$ cat src/rtl/memoria_compartilhada.sv
// Shared memory behind a coherence bus: 16 x 10-bit blocks served with a fixed
// latency, plus an edge-triggered write-back port that can bypass into a response.
module memoria_compartilhada #(
    parameter int MEM_LATENCY = 2
) (
    input  logic        clock,
    input  logic        reset,
    input  logic [15:0] bus_in,
    input  logic        wb,
    input  logic [15:0] wb_block,
    output logic [15:0] data_mem,
    output logic        mem_valid,
    output logic        busy,
    output logic [7:0]  rd_count,
    output logic [7:0]  wr_count
);

    typedef enum logic [1:0] {IDLE, FETCH, RESP, HOLD} state_t;

    typedef struct packed {
        logic [1:0] msg;
        logic [3:0] tag;
        logic [9:0] rsvd;
    } bus_req_t;

    localparam logic [1:0] MSG_RD_MISS = 2'b00;
    localparam logic [1:0] MSG_WR_MISS = 2'b01;
    localparam logic [3:0] LAT_INIT    = 4'(MEM_LATENCY);

    state_t     state;
    bus_req_t   bus_req;
    bus_req_t   req_q;
    logic [3:0] lat_cnt;
    logic [9:0] mem [16];
    logic       wb_prev;
    logic       wb_rise;
    logic [3:0] wb_tag;
    logic [9:0] wb_data;
    logic [9:0] rd_data;
    logic       req_match;

    assign bus_req   = bus_req_t'(bus_in);
    assign wb_rise   = wb & ~wb_prev;
    assign wb_tag    = wb_block[15:12];
    assign wb_data   = wb_block[9:0];
    assign req_match = (bus_in == 16'(req_q));
    assign busy      = (state != IDLE);

    // A write-back landing on the response edge must be visible in that response.
    assign rd_data = (wb_rise && (wb_tag == req_q.tag)) ? wb_data : mem[req_q.tag];

    always_ff @(posedge clock) begin
        if (!reset) wb_prev <= 1'b0;
        else        wb_prev <= wb;
    end

    // Only write-back ever modifies the array; reset reloads the t+1 pattern.
    always_ff @(posedge clock) begin
        if (!reset) begin
            for (int t = 0; t < 16; t++) mem[t] <= 10'(t + 1);
        end else if (wb_rise) begin
            mem[wb_tag] <= wb_data;
        end
    end

    always_ff @(posedge clock) begin
        if (!reset) begin
            state     <= IDLE;
            req_q     <= '0;
            lat_cnt   <= '0;
            data_mem  <= '0;
            mem_valid <= 1'b0;
            rd_count  <= '0;
            wr_count  <= '0;
        end else begin
            case (state)
                IDLE: begin
                    if (bus_in != 16'h0000) begin
                        req_q <= bus_req;
                        if (!bus_req.msg[1]) begin
                            state   <= FETCH;
                            lat_cnt <= LAT_INIT;
                        end else begin
                            state <= HOLD;
                        end
                    end
                end
                FETCH: begin
                    // A changed bus abandons the miss before anything is counted.
                    if (!req_match) begin
                        state <= IDLE;
                    end else if (lat_cnt <= 4'd1) begin
                        data_mem  <= {req_q.tag, 2'b00, rd_data};
                        mem_valid <= 1'b1;
                        state     <= RESP;
                        if (req_q.msg == MSG_RD_MISS && rd_count != 8'hFF)
                            rd_count <= rd_count + 8'd1;
                        if (req_q.msg == MSG_WR_MISS && wr_count != 8'hFF)
                            wr_count <= wr_count + 8'd1;
                    end else begin
                        lat_cnt <= lat_cnt - 4'd1;
                    end
                end
                RESP: begin
                    if (!req_match) begin
                        data_mem  <= '0;
                        mem_valid <= 1'b0;
                        state     <= IDLE;
                    end
                end
                HOLD: begin
                    if (!req_match) state <= IDLE;
                end
                default: state <= IDLE;
            endcase
        end
    end

endmodule
$ cat config.mk
export PLATFORM = asap7
export DESIGN_NAME = memoria_compartilhada
export DESIGN_NICKNAME = d
export VERILOG_FILES = /design/src/rtl/memoria_compartilhada.sv
export SDC_FILE = /design/constraint.sdc
export NUM_CORES = 1
export LEC_CHECK = 0
export ABC_CLOCK_PERIOD_IN_PS = 287
export BUFFER_PORTS_ARGS = -buffer_cell BUFx2_ASAP7_75t_R
export CORE_MARGIN = 1
export CORE_UTILIZATION = 45
export CORNER = BC
export CTS_BUF_LIST = BUFx8_ASAP7_75t_R
export DETAILED_ROUTE_END_ITERATION = 8
export PLACE_DENSITY = 0.64
export SYNTH_ARGS = -nofsm -noshare
export SYNTH_HDL_FRONTEND = slang
export SYNTH_SLANG_ARGS = --single-unit
$ cat constraint.sdc
# times in ps, capacitances in fF
create_clock -name clock -period 287 [get_ports clock]
set_clock_uncertainty 5 [all_clocks]
set_input_delay 28.7 -clock clock [delete_from_list [all_inputs] [get_ports clock]]
set_output_delay 28.7 -clock clock [all_outputs]
set_load 2 [all_outputs]
-- Word-level counts from Yosys, hierarchy flattened
Memory sizes are Yosys's and may differ from the RTL's. A register that Yosys moved wholly into a read port is not among the register bits.
Index checks and enable logic that the tools add are counted.
- register bits after elaboration: 56
- RAM bits: 160
- input bits: 35
- output and inout bits: 34
- memories: 1
- $add $sub $neg: 3
- $lt $le $gt $ge: 1
- equal/unequal tests: 16
- multiplexer cells: 29
- bitwise gates (word level): 2
- reduce and logical (&&, ||, !) cells: 17
- memories (memory ; words ; bits a word ; rd ports ; clocked after memory_dff ; write ports ; line ; source):
    mem ; 16 ; 10 ; 1 ; 1 ; 16 ; 34 ; logic [9:0] mem [16];
- operators with widths (kind ; count):
    two-way mux 16 bit ; 3
    case mux 16 bit (2 select lines) ; 1
    two-way mux 4 bit ; 7
    two-way mux 10 bit ; 2
    adder 8 x 1 -> 8 bit (second input constant) ; 2
    == test 16 bit ; 1
    inequality test 8 bit (second input constant) ; 2
    nonzero test 16 bit ; 1
    inequality test 2 bit (second input constant) ; 7
    AND reduction 4 bit ; 3
    two-way mux 2 bit ; 5
    OR reduction 10 bit ; 1
    two-way mux 1 bit ; 8
    case mux 4 bit (2 select lines) ; 1
    case mux 2 bit (3 select lines) ; 1
    nonzero test 2 bit ; 3
    AND reduction 5 bit ; 1
    == test 2 x 1 -> 1 bit (second input constant) ; 2
    == test 2 bit (second input constant) ; 2
    == test 4 bit ; 1
    less-or-equal comparator 4 x 1 -> 1 bit (second input constant) ; 1
    zero test 2 bit ; 2
    subtractor 4 x 1 -> 4 bit (second input constant) ; 1
    logical AND 1 bit ; 3
    other kinds (7) ; 7

-- Longest topological paths before layout
Gate-level depths: netlist of the first run.
- word-level depth: 7
- gate-level depth with buffers: 9
- mapped depth without buffers: 6

-- Least setup slack after synthesis of the first run
Ideal clock, no wire load.
- path kind: reg2reg
- start: register req_q[15] in the netlist's numbering
- end: register wr_count[6]
- setup time: 15.0 ps
- data arrival time: 195.4 ps
- required time: 267.0 ps
- slack: 71.6 ps
- cell stages (with the launch flop): 8
- buffers on the path: 1
- clock period less this slack: 215.4 ps
- cells stage by stage: DFFHQNx1 XNOR2x1 OR4x1 NOR2x2 AND4x1 BUFx6f AND5x2 AO21x2
- longest elaborated chain between the ends: 3
- ends and longest elaborated chain (what ; line ; source):
    start, declared ; 32 ; bus_req_t req_q;
    start signal, assigned ; 79 ; req_q <= bus_req;
    parallel branches: the longest is 2 deep, another holds == test 16 bit ; n/a ;
    AND reduction 4 bit (no source line) (*) ; n/a ;
    end signal, assigned ; 99 ; wr_count <= wr_count + 8'd1;
    end, declared ; 15 ; output logic [7:0] wr_count
Every way passes the cells marked *.
A chain may end at the register's enable or synchronous reset.

==> metrics.md, run 1 <==
| Metric | Value |
|---|---|
| Relative contribution of sequential cells to total power | `0.464` |
| Vertical die dimension | `roughly 21 µm` |
| CTS tree | `built` |
| Total Die Area | `about 430 µm²` |
| Final hold violation count | `0` |
| Fraction of layout cells with a size suffix above 1 | `0.252` |
| Core Footprint | `approximately 340 µm²` |
| Number of buffers created by CTS | `27` |
| M4 Wirelength | `~400 µm` |
| Hold WC Path Type | `input port to flop` |
| Total iterations of the first detailed-routing run | `4` |
| Clock tree buffer depth | `3` |
| Maximum level of the CTS H-tree | `1` |
| Achievable clock frequency | `4030 MHz` |
| Crit-path leading delay family | `flip-flops` |
| Post-synthesis sequential area ratio | `0.408` |
| Syn. warnings | `1` |
| Final routed wirelength across all metal layers | `3630 µm` |
| Half-perimeter wire length after detailed placement | `around 2400 µm` |
| List of most frequent post-synthesis cells | `218 x DFFHQNx1, 173 x AND3x1, 170 x INVx1` |
| Worst Setup Start Kind | `flop` |
| Clock group share of total power | `0.380` |
| Fillcell total | `1746` |
| Flops & latches, synth | `approximately 220` |
| Worst Min Path Start | `wb_block[9]` |
| Cells after synthesis | `roughly 1300` |
| Multi-input logic area | `77.9 µm²` |
| P_int | `1.92 mW` |
| Average wire length per cell after detail routing | `between 2 and 2.5 µm` |
| Clk Latency, worst-skew pair | `approximately 64 ps` |
| Combinational share of power | `0.156` |
| First-pass GRT wire length | `around 5500 µm` |
| Post-synthesis cell area | `between 150 and 200 µm²` |
| GR peak layer | `M2` |
| Diodes inserted | `0` |
| Distinct cells, synth | `between 40 and 50` |
| Synth Area per Inst | `0.124 µm²` |
| Max incr delay on CP | `63 ps` |
| Setup repair after global routing missed its margin | `no` |
| Ys flop type | `DFFHQNx1` |
| Vias in the first global route | `about 10000` |
| Critical path required time | `about 340 ps` |
| Post-route core utilization | `0.497` |
| Slowest cell on the critical path | `DFFHQNx2` |
| Reg clk slew, reported paths | `~12 ps` |
| Horiz. Die Dim | `20.6 µm` |
| Largest cells by area after synthesis | `DFFHQNx1 41%, AND3x1 9.7%, AO21x1 8.7%, OA211x2 5.0%, INVx1 4.8%` |
| Tcrit/Tclk final | `0.865` |
| Yosys top cell area share | `0.408` |
| Reg-to-reg critical path endpoint | `data_mem[4]` |
| Initial detailed-routing violation count | `about 300` |
| Setup slack of the most critical reg-to-reg path | `approximately 39 ps` |
| Async set-reset flop share out of synthesis | `0` |
| R2R depth | `6` |
| # clock sinks | `between 200 and 250` |
| Number of nets in the layout | `roughly 1400` |
| Synthesis-to-finish area growth | `8.76%` |
| Maximum vdd drop | `~4000 µV` |
| GR Util M3 | `0.194` |
| Count of input and output buffers | `64` |
| Normalized max-slew margin | `0.335` |
| Ordered list of cells on the worst path | `BUFx6f -> OA211x2 -> OR3x1 -> AND3x1 -> OR3x1 -> AO32x1` |
| Starting Density | `0.457` |
| Status | `completed` |
| Std cell rows | `68` |
| Combined global-route utilization of all metal layers | `0.100` |
| Setup crit end | `data_mem[4]` |
| Total number of vias | `approximately 11000` |
| Cell type with the largest total area after synthesis | `DFFHQNx1` |
| Worst Setup End Kind | `flop` |
| Actual slew at the worst max-slew pin | `213 ps` |
| Most frequently used cell type in the post-synthesis netlist | `DFFHQNx1` |
| Number of cells upsized or downsized after cts | `0` |
| Routed via count divided by cell count | `7.67` |
| M2 layer usage reported by global route | `0.254` |
| Total Negative Setup Slacks | `0 ps` |
| Clk root buf | `BUFx8` |
| Seq. cell area | `approximately 64 µm²` |
| Stages on the worst setup path | `6` |
| Remaining number of nets flagged by the antenna check after routing | `0` |
| Power density relative to cell area | `roughly 15000 mW/mm²` |
| Data arrival time at the worst-slack endpoint | `slightly above 300 ps` |
| Number of cells on the worst hold path | `2` |
| Sw Share | `0.258` |
| Total setup violations reported at the end of the flow | `0` |
| Number of buffer and inverter stages on the critical path | `1` |
| Worst-path fanout max | `39` |
| Leakage power total | `approximately 120 nW` |
| Min Tclk post-route | `roughly 250 ps` |
| Critical path start-end classification | `flop to flop` |
| Overall overflow remaining after global route | `0` |
| Number of max-cap violations | `0` |
| Final count of pins violating max slew | `0` |
| Total length of routed M3 wires | `between 1500 and 2000 µm` |
| Switching power | `roughly 670 µW` |
| Pin count of the biggest net entering global routing | `around 110` |
| M4 demand-to-capacity share in global routing | `0.0228` |
| Final RePlAce weighted congestion | `roughly 0.63` |
| Wire length on M2 | `roughly 1500 µm` |
| I/O pin count | `69` |
| Most frequent cell on the critical path | `OR3x1` |
| Number of DRC violations after detailed routing | `0` |
==> sequential cells by signal (all words and copies together) (netlist names), named ones only <==
register,cells
data_mem,14
req_q,16
wr_count,8
state,2
wb_prev,1
mem_valid,1
lat_cnt,4
mem,160
rd_count,8
==> cell type report <==
class / instances / share of cell area
Clock buffer: 35 / 0.0361
Clock inverter: 14 / 0.00404
Inverter: 171 / 0.0443
Multi-Input combinational cell: 788 / 0.459
Sequential cell: 218 / 0.375
Tap cell: 136 / 0.0234
Tie cell: 2 / 0.000516
Timing Repair Buffer: 127 / 0.0575
==> cell usage in the layout, fill, tap and decap left out, types with 2 or more instances in the layout <==
cell type  instances
NAND3x1            3
XOR2x2             4
OR2x2             18
OR3x1             58
BUFx8             35
AND5x1             4
AO32x1            15
OR4x1             13
BUFx2            109
NAND2x1           77
TIELOx1            2
NOR2x2             2
BUFx3             14
OA21x2             5
XNOR2x1           18
AND4x1             6
INVx2              3
AND2x2            63
AND3x1           173
XNOR2x2            2
OA211x2           67
AO21x2             2
INVx3              2
DFFHQNx1         217
AOI22x1           20
NAND2x2            2
AOI21x1           35
AO21x1           156
BUFx6f             4
OAI21x1           25
NOR2x1             8
AOI211x1           2
AND2x4             2
INVx1            180
AND3x2             2
==> worst min path at each step <==
stage            endpoint  slack (ps)
2_1_floorplan     wb_prev          27
3_3_place_gp   lat_cnt[3]          36
3_5_place_dp   lat_cnt[3]          36
4_1_cts         mem[8][9]         0.4
5_1_grt         mem[9][8]         0.3
6_report        mem[8][9]           2
==> repair_timing <==
| item | 4_1_cts | 5_1_grt |
|---|---|---|
| setup buffers | 0 | 0 |
| endpoints found under the hold margin | 56 | 0 |
| hold buffers | 46 | 0 |
==> power by group through the flow <==
stage               Combinational [mW]  Clock [mW]  Sequential (mW)
floorplan                        0.347           0             1.23
global placement                 0.387           0             1.24
detailed placement               0.387           0             1.24
CTS                              0.402       0.992             1.20
global route                     0.420        1.03             1.20
finish                           0.404       0.985             1.20
==> metal layers <==
layer	vias to the layer above	part of all wire
M1	4404	-
M2	6198	0.40
M3	751	0.46
M4	88	0.11
M5	0	0.023
M6	0	0
M7	-	0
==> per-stage QoR <==
stage / area (µm²) / setup slack, ps / power, mW / instances / hold slack, ps
final: 170 / 38.7 / 2.59 / 1491 / 1.51
after global routing: 170 / 41.3 / 2.65 / 1491 / 0.264
after CTS: 170 / 54.6 / 2.60 / 1491 / 0.383
after detailed placement: 159 / 51.4 / 1.63 / 1396 / 36.4
after global placement: 159 / 52.1 / 1.63 / 1396 / 35.8
after floorplan: 156 / 71.6 / 1.58 / 1264 / 26.7
==> cell families after synthesis <==
family / after synthesis / share of synthesized area
other: 1 / 0.000280
xor gates and xnor gates: 24 / 0.0264
buffers and inverters: 256 / 0.0925
AOI/OAI and AO/OA: 327 / 0.219
DFF: 218 / 0.408
and+or+nand+nor: 437 / 0.254
(Power assumes the default switching activity.)
==> inputs of run 2 (changes only) <==
Settings changed: BUFFER_PORTS_ARGS -buffer_cell BUFx2_ASAP7_75t_R to unset, DONT_BUFFER_PORTS set to 1, PLACE_DENSITY 0.64 to 0.62, RECOVER_POWER set to 25.
==> run 2 against run 1 <==
Against the previous run:
- the run now ends with max-capacitance violations, max-slew violations unresolved
- fmax increased by 1.4%
- sequential share of layout area up 0.59 points
- hold slack better by 1.0 ps
- first-iteration DRC count down 12%
- critical path depth up 2
- flip-flop and latch count stayed put
- largest cell class unchanged
==> metrics.md, run 2 (same netlist as run 1, synthesis figures left out) <==
| Metric | Value |
|---|---|
| Most frequent cells in the layout | `217 x DFFHQNx1, 175 x INVx1, 173 x AND3x1 (was 217 x DFFHQNx1, 180 x INVx1, 173 x AND3x1)` |
| Max incr delay on CP | `49 ps (was 63 ps)` |
| Maximum vdd drop | `4750 µV (was 3910 µV)` |
| Clock tree buffer depth | `3 (unchanged)` |
| Achievable clock frequency | `4080 MHz (was 4030 MHz)` |
| Reg clk slew, reported paths | `12 ps (about the same)` |
| Final routed wirelength across all metal layers | `3720 µm (was 3630 µm)` |
| Combined global-route utilization of all metal layers | `0.102 (was 0.100)` |
| Total iterations of the first detailed-routing run | `6 (was 4)` |
| Maximum level of the CTS H-tree | `1 (unchanged)` |
| Data arrival time at the worst-slack endpoint | `298 ps (was 302 ps)` |
| Diodes inserted | `0 (unchanged)` |
| I/O pin count | `69 (unchanged)` |
| Std cell rows | `68 (unchanged)` |
| Routed via count divided by cell count | `7.93 (was 7.67)` |
| Core Footprint | `341 µm² (unchanged)` |
| Post-Place Setup Slack | `45.9 ps (was 51.4 ps)` |
| Final Non-Filler Cells | `1462 (was 1491)` |
| Average wire length per cell after detail routing | `2.54 µm (was 2.44 µm)` |
| Min Tclk post-route | `245 ps (was 248 ps)` |
| Total number of vias | `11600 (was 11400)` |
| Number of DRC violations after detailed routing | `0 (unchanged)` |
| Worst Setup End Kind | `flop (unchanged)` |
| Remaining number of nets flagged by the antenna check after routing | `0 (unchanged)` |
| Leakage power total | `113 nW (was 116 nW)` |
| PnR Total Power | `2.53 mW (was 2.59 mW)` |
| Hold WC Path Type | `input port to flop (unchanged)` |
| CTS tree | `built (unchanged)` |
| Status | `finished, violations left (was completed)` |
| Violated checks | `max-capacitance violations, max-slew violations` |
| Ordered list of cells on the worst path | `BUFx6f -> BUFx6f -> NAND2x1 -> OA211x2 -> OR3x1 -> AND3x1 -> OR3x1 -> AO32x1 (was BUFx6f -> OA211x2 -> OR3x1 -> AND3x1 -> OR3x1 -> AO32x1)` |
| Largest register by flop count | `mem (unchanged)` |
| Slowest cell on the critical path | `DFFHQNx2 (unchanged)` |
| Placed cell areas | `154 µm² (was 159 µm²)` |
| Starting Density | `0.457 (unchanged)` |
| First-pass GRT wire length | `5570 µm (was 5510 µm)` |
| Overall overflow remaining after global route | `0 (unchanged)` |
| Clk root buf | `BUFx8 (unchanged)` |
| Synthesis-to-finish area growth | `7.07% (was 8.76%)` |
| Total Negative Setup Slacks | `0 ps (unchanged)` |
| Total setup violations reported at the end of the flow | `0 (unchanged)` |
| Initial detailed-routing violation count | `269 (was 307)` |
| Vertical die dimension | `20.6 µm (unchanged)` |
| Critical path required time | `340 ps (about the same)` |
| Number of nets in the layout | `1346 (was 1370)` |
| Actual slew at the worst max-slew pin | `360 ps (was 213 ps)` |
| Clk Latency, worst-skew pair | `63 ps (was 64 ps)` |
| Design area | `167 µm² (was 170 µm²)` |
| Pin count of the biggest net entering global routing | `126 (was 107)` |
| Normalized max-slew margin | `-0.125 (was 0.335)` |
| Final RePlAce weighted congestion | `0.585 (was 0.626)` |
| Biggest regs | `mem (160), req_q (16), data_mem (14) (unchanged)` |
| Worst-path fanout max | `30 (was 39)` |
| Number of buffers created by CTS | `26 (was 27)` |
| Horiz. Die Dim | `20.6 µm (unchanged)` |
| Power density relative to cell area | `15200 mW/mm² (was 15300 mW/mm²)` |
| Post-route setup slack | `42.2 ps (was 38.7 ps)` |
| Vias in the first global route | `10100 (was 10200)` |
| Post-CTS repair timing setup buffer count | `0 (unchanged)` |
| Fraction of layout cells with a size suffix above 1 | `0.239 (was 0.252)` |
| Half-perimeter wire length after detailed placement | `2310 µm (was 2360 µm)` |
| Largest register FFs | `160 (unchanged)` |
| Final hold violation count | `0 (unchanged)` |
| Number of max-cap violations | `1 (was 0)` |
| Commonest non-fill, non-tap cell in the layout | `DFFHQNx1 (unchanged)` |
| Count of placed standard cells including taps | `1329 (was 1396)` |
| Worst Setup Start Kind | `flop (unchanged)` |
| # clock sinks | `218 (unchanged)` |
| Tcrit/Tclk final | `0.853 (was 0.865)` |
| Final count of pins violating max slew | `126 (was 0)` |
| Total Die Area | `425 µm² (unchanged)` |
| Setup repair after global routing missed its margin | `no (unchanged)` |
| Count of input and output buffers | `0 (was 64)` |
| Critical path start-end classification | `flop to flop (unchanged)` |
| Hold-fix buffer count after cts | `90 (was 46)` |
run 2: cell count changes in the layout (fill, tap and decap cells not counted), sizes merged:
cell  delta
BUF     -27
INV      -2
run 2: worst max-delay path, delay by kind of cell, from the launching register on:
family,cells,cell delay (ps)
AND/OR/NAND/NOR,4,64
flip-flops,1,49
AO/OA/AOI/OAI,2,50
buffers and inverters,2,49
run 2: final timing paths:
check | startpoint | to | slack, ps | cells past startpoint
worst min-delay path | wb_block[5] | mem[4][5] | 3 | 2
worst max-delay path | flop | data_mem[4] | 42 | 8
worst min register to register | lat_cnt[3] | lat_cnt[3] | 36 | 1
worst max register to register | flop | data_mem[4] | 42 | 8
run 2: cell type report:
type                            instances  area (µm²)
Clock buffer                           31        5.42
Clock inverter                         12       0.656
Fill cell                            1786         174
Inverter                              171        7.51
Multi-Input combinational cell        788        77.8
Sequential cell                       218        63.6
Tap cell                              136        3.97
Tie cell                                2      0.0875
Timing Repair Buffer                  104        7.96
run 2: where the power goes:
| group | total [mW] | internal, mW | leakage (nW) | switching (mW) |
|---|---|---|---|---|
| Clock | 0.921 | 0.498 | 5.06 | 0.424 |
| Combinational | 0.408 | 0.191 | 73.8 | 0.218 |
| Sequential | 1.20 | 1.18 | 34.5 | 0.0226 |
run 2: routing by layer:
metal	track usage	wire, µm	up-vias
M7	0	0	-
M6	0	0	0
M5	0.0184	90	2
M4	0.0280	415	89
M3	0.198	1770	708
M2	0.254	1440	6439
M1	-	-	4356
run 2: stage by stage:
step | hold WS [ps] | util
4_1_cts | 0.315 | 0.490
5_1_grt | 0.856 | 0.490
3_3_place_gp | 27.2 | 0.453
6_report | 2.52 | 0.490
3_5_place_dp | 27.3 | 0.453
2_1_floorplan | 26.7 | -
==> inputs of run 3 (changes only) <==
Settings changed: ABC_CLOCK_PERIOD_IN_PS 287 to 210, CORE_UTILIZATION 45 to 29, PLACE_DENSITY 0.62 to 0.46, REMOVE_ABC_BUFFERS set to 1.
Clock period 287 ps to 210 ps, I/O delays scaled along.
==> run 3 against run 2 <==
Against the previous run:
- the run ends with negative setup slack unresolved
- flip-flop and latch count did not move
- sequential share of layout area fell by 3.5 points
- critical path depth shrank 1
- sequential power increased by 37%
- first-iteration DRC count shrank 1.5%
- count of clock-buffer cells in the layout increased by 6
==> metrics.md, run 3 (same netlist as run 1, synthesis figures left out) <==
| Metric | Value |
|---|---|
| Status | `finished, violations left (unchanged)` |
| Violated checks | `negative setup slack (was max-capacitance violations, max-slew violations)` |
| Vertical die dimension | `25.2 µm (was 20.6 µm)` |
| Synthesis-to-finish area growth | `17.9% (was 7.07%)` |
| Clock group share of total power | `0.384 (was 0.364)` |
| Critical path required time | `265 ps (was 340 ps)` |
| Count of placed standard cells including taps | `1456 (was 1329)` |
| Largest register by flop count | `mem (unchanged)` |
| Largest register FFs | `160 (unchanged)` |
| Std cell rows | `85 (was 68)` |
| Sw Share | `0.259 (was 0.262)` |
| Reg-to-reg critical path endpoint | `data_mem[1] (was data_mem[4])` |
| Starting Density | `0.293 (was 0.457)` |
| Post-route setup slack | `-14.7 ps (was 42.2 ps)` |
| M4 Wirelength | `366 µm (was 415 µm)` |
| Overall overflow remaining after global route | `0 (unchanged)` |
| Final RePlAce weighted congestion | `0.552 (was 0.585)` |
| Relative contribution of sequential cells to total power | `0.442 (was 0.475)` |
| Setup repair after global routing missed its margin | `yes (was no)` |
| Combinational share of power | `0.174 (was 0.161)` |
| Tcrit/Tclk final | `1.07 (was 0.853)` |
| Worst-path fanout max | `12 (was 30)` |
| Fraction of layout cells with a size suffix above 1 | `0.324 (was 0.239)` |
| Wire length on M2 | `2000 µm (was 1440 µm)` |
| Maximum level of the CTS H-tree | `1 (unchanged)` |
| Number of max-cap violations | `0 (was 1)` |
| Total length of routed M3 wires | `1970 µm (was 1770 µm)` |
| Total Die Area | `635 µm² (was 425 µm²)` |
| Worst Setup Start Kind | `flop (unchanged)` |
| Total iterations of the first detailed-routing run | `4 (was 6)` |
| PnR Total Power | `3.70 mW (was 2.53 mW)` |
| Remaining number of nets flagged by the antenna check after routing | `0 (unchanged)` |
| Critical path start-end classification | `flop to flop (unchanged)` |
| Actual slew at the worst max-slew pin | `236 ps (was 360 ps)` |
| Vias in the first global route | `10800 (was 10100)` |
| Horiz. Die Dim | `25.2 µm (was 20.6 µm)` |
| First-pass GRT wire length | `6450 µm (was 5570 µm)` |
| Half-perimeter wire length after detailed placement | `2730 µm (was 2310 µm)` |
| Total setup violations reported at the end of the flow | `11 (was 0)` |
| Normalized max-slew margin | `0.261 (was -0.125)` |
| Core Footprint | `532 µm² (was 341 µm²)` |
| Final routed wirelength across all metal layers | `4450 µm (was 3720 µm)` |
| Min Tclk post-route | `225 ps (was 245 ps)` |
| Pin count of the biggest net entering global routing | `95 (was 126)` |
| Average wire length per cell after detail routing | `2.68 µm (was 2.54 µm)` |
| R2R depth | `7 (was 8)` |
| GR Util M3 | `0.151 (was 0.198)` |
| GR peak layer | `M2 (unchanged)` |
| Maximum vdd drop | `5090 µV (was 4750 µV)` |
| Achievable clock frequency | `4450 MHz (was 4080 MHz)` |
| Clk root buf | `BUFx8 (unchanged)` |
| Number of buffers created by CTS | `28 (was 26)` |
| Worst Setup End Kind | `flop (unchanged)` |
| Switching power | `960 µW (was 664 µW)` |
| Setup slack of the most critical reg-to-reg path | `-15 ps (was 42 ps)` |
| # clock sinks | `218 (unchanged)` |
| P_int | `2.74 mW (was 1.87 mW)` |
| M2 layer usage reported by global route | `0.213 (was 0.254)` |
| Reg clk slew, reported paths | `12 ps (about the same)` |
| Data arrival time at the worst-slack endpoint | `280 ps (was 298 ps)` |
| Final Non-Filler Cells | `1662 (was 1462)` |
| Most frequent cells in the layout | `217 x DFFHQNx1, 178 x INVx1, 173 x AND3x1 (was 217 x DFFHQNx1, 175 x INVx1, 173 x AND3x1)` |
| Number of nets in the layout | `1506 (was 1346)` |
| Power density relative to cell area | `20100 mW/mm² (was 15200 mW/mm²)` |
| M4 demand-to-capacity share in global routing | `0.0198 (was 0.0280)` |
| Initial detailed-routing violation count | `265 (was 269)` |
| Clk Latency, worst-skew pair | `65 ps (was 63 ps)` |
| Combined global-route utilization of all metal layers | `0.0815 (was 0.102)` |
| I/O pin count | `69 (unchanged)` |
| Hold WC Path Type | `input port to flop (unchanged)` |
| Total number of vias | `12200 (was 11600)` |
| CTS tree | `built (unchanged)` |
| Leakage power total | `132 nW (was 113 nW)` |
| Routed via count divided by cell count | `7.36 (was 7.93)` |
| Final hold violation count | `0 (unchanged)` |
| Commonest non-fill, non-tap cell in the layout | `DFFHQNx1 (unchanged)` |
| Diodes inserted | `0 (unchanged)` |
| Count of input and output buffers | `0 (unchanged)` |
| Biggest regs | `mem (160), req_q (16), data_mem (14) (unchanged)` |
| Final count of pins violating max slew | `0 (was 126)` |
| Number of DRC violations after detailed routing | `0 (unchanged)` |
| Worst Hold Margin | `1.95 ps (was 2.52 ps)` |
| Clock tree buffer depth | `3 (unchanged)` |
| Setup crit end | `data_mem[1] (was data_mem[4])` |
run 3: changes by cell type in the layout (fill, tap and decap cells not counted), moves of 3 or more:
cell / change
BUFx2: +72
BUFx3: +56
BUFx6f: +25
BUFx8: +6
INVx1: +3
run 3: how the worst min path moves through the flow:
| stage | endpoint | from | cells past startpoint |
|---|---|---|---|
| after floorplan | rd_count[1] | reset | 1 |
| after global placement | wb_prev | wb | 1 |
| after detailed placement | wb_prev | wb | 1 |
| after CTS | mem[12][1] | reset | 3 |
| after global routing | mem[2][3] | wb_block[3] | 4 |
| final | req_q[15] | bus_in[3] | 4 |
run 3: metal layers:
layer	vias to the layer above	part of all wire
M7	-	0
M6	0	0
M1	4683	-
M5	0	0.024
M3	605	0.44
M4	65	0.082
M2	6884	0.45
run 3: final cells by class:
type | instances | area (µm²)
clock buffers | 37 | 6.47
tie cells | 2 | 0.0875
clock inverters | 14 | 0.744
fillers | 2548 | 348
well taps | 170 | 4.96
repair buffers | 261 | 22.5
flip-flops and latches | 218 | 63.6
inverters | 171 | 7.52
multi-input cells | 789 | 78.1
run 3: worst max-delay path: stages, from the launching register on:
cell,delay [ps]
DFFHQNx2,54
BUFx3,26
BUFx6f,19
OA211x2,24
OR3x1,20
OA211x2,25
OR3x1,21
AO32x1,21
run 3: timing repair:
action                                  in CTS  in global routing
cloned                                       2                  2
hold endpoints to repair                   209                  0
setup buffers                                1                  2
pin swaps                                    1                 12
gates resized for setup                      4                  8
hold buffers                               148                  0
endpoints found under the setup margin      16                 22
run 3: power by group through the flow:
stage	registers (mW)	logic [mW]	clock network [mW]
floorplan	1.72	0.401	0
global placement	1.69	0.540	0
detailed placement	1.69	0.540	0
CTS	1.64	0.637	1.44
global route	1.64	0.668	1.49
finish	1.64	0.642	1.42
run 3: per-stage QoR:
step	cell area (µm²)	setup TNS [ps]	util	worst slack, ps
floorplan	149	-3843	-	-411
global placement	166	-994	0.311	-17.2
detailed placement	166	-298	0.311	-13.0
CTS	184	-72.7	0.346	-9.54
global route	184	-180	0.346	-18.6
finish	184	-128	0.346	-14.7
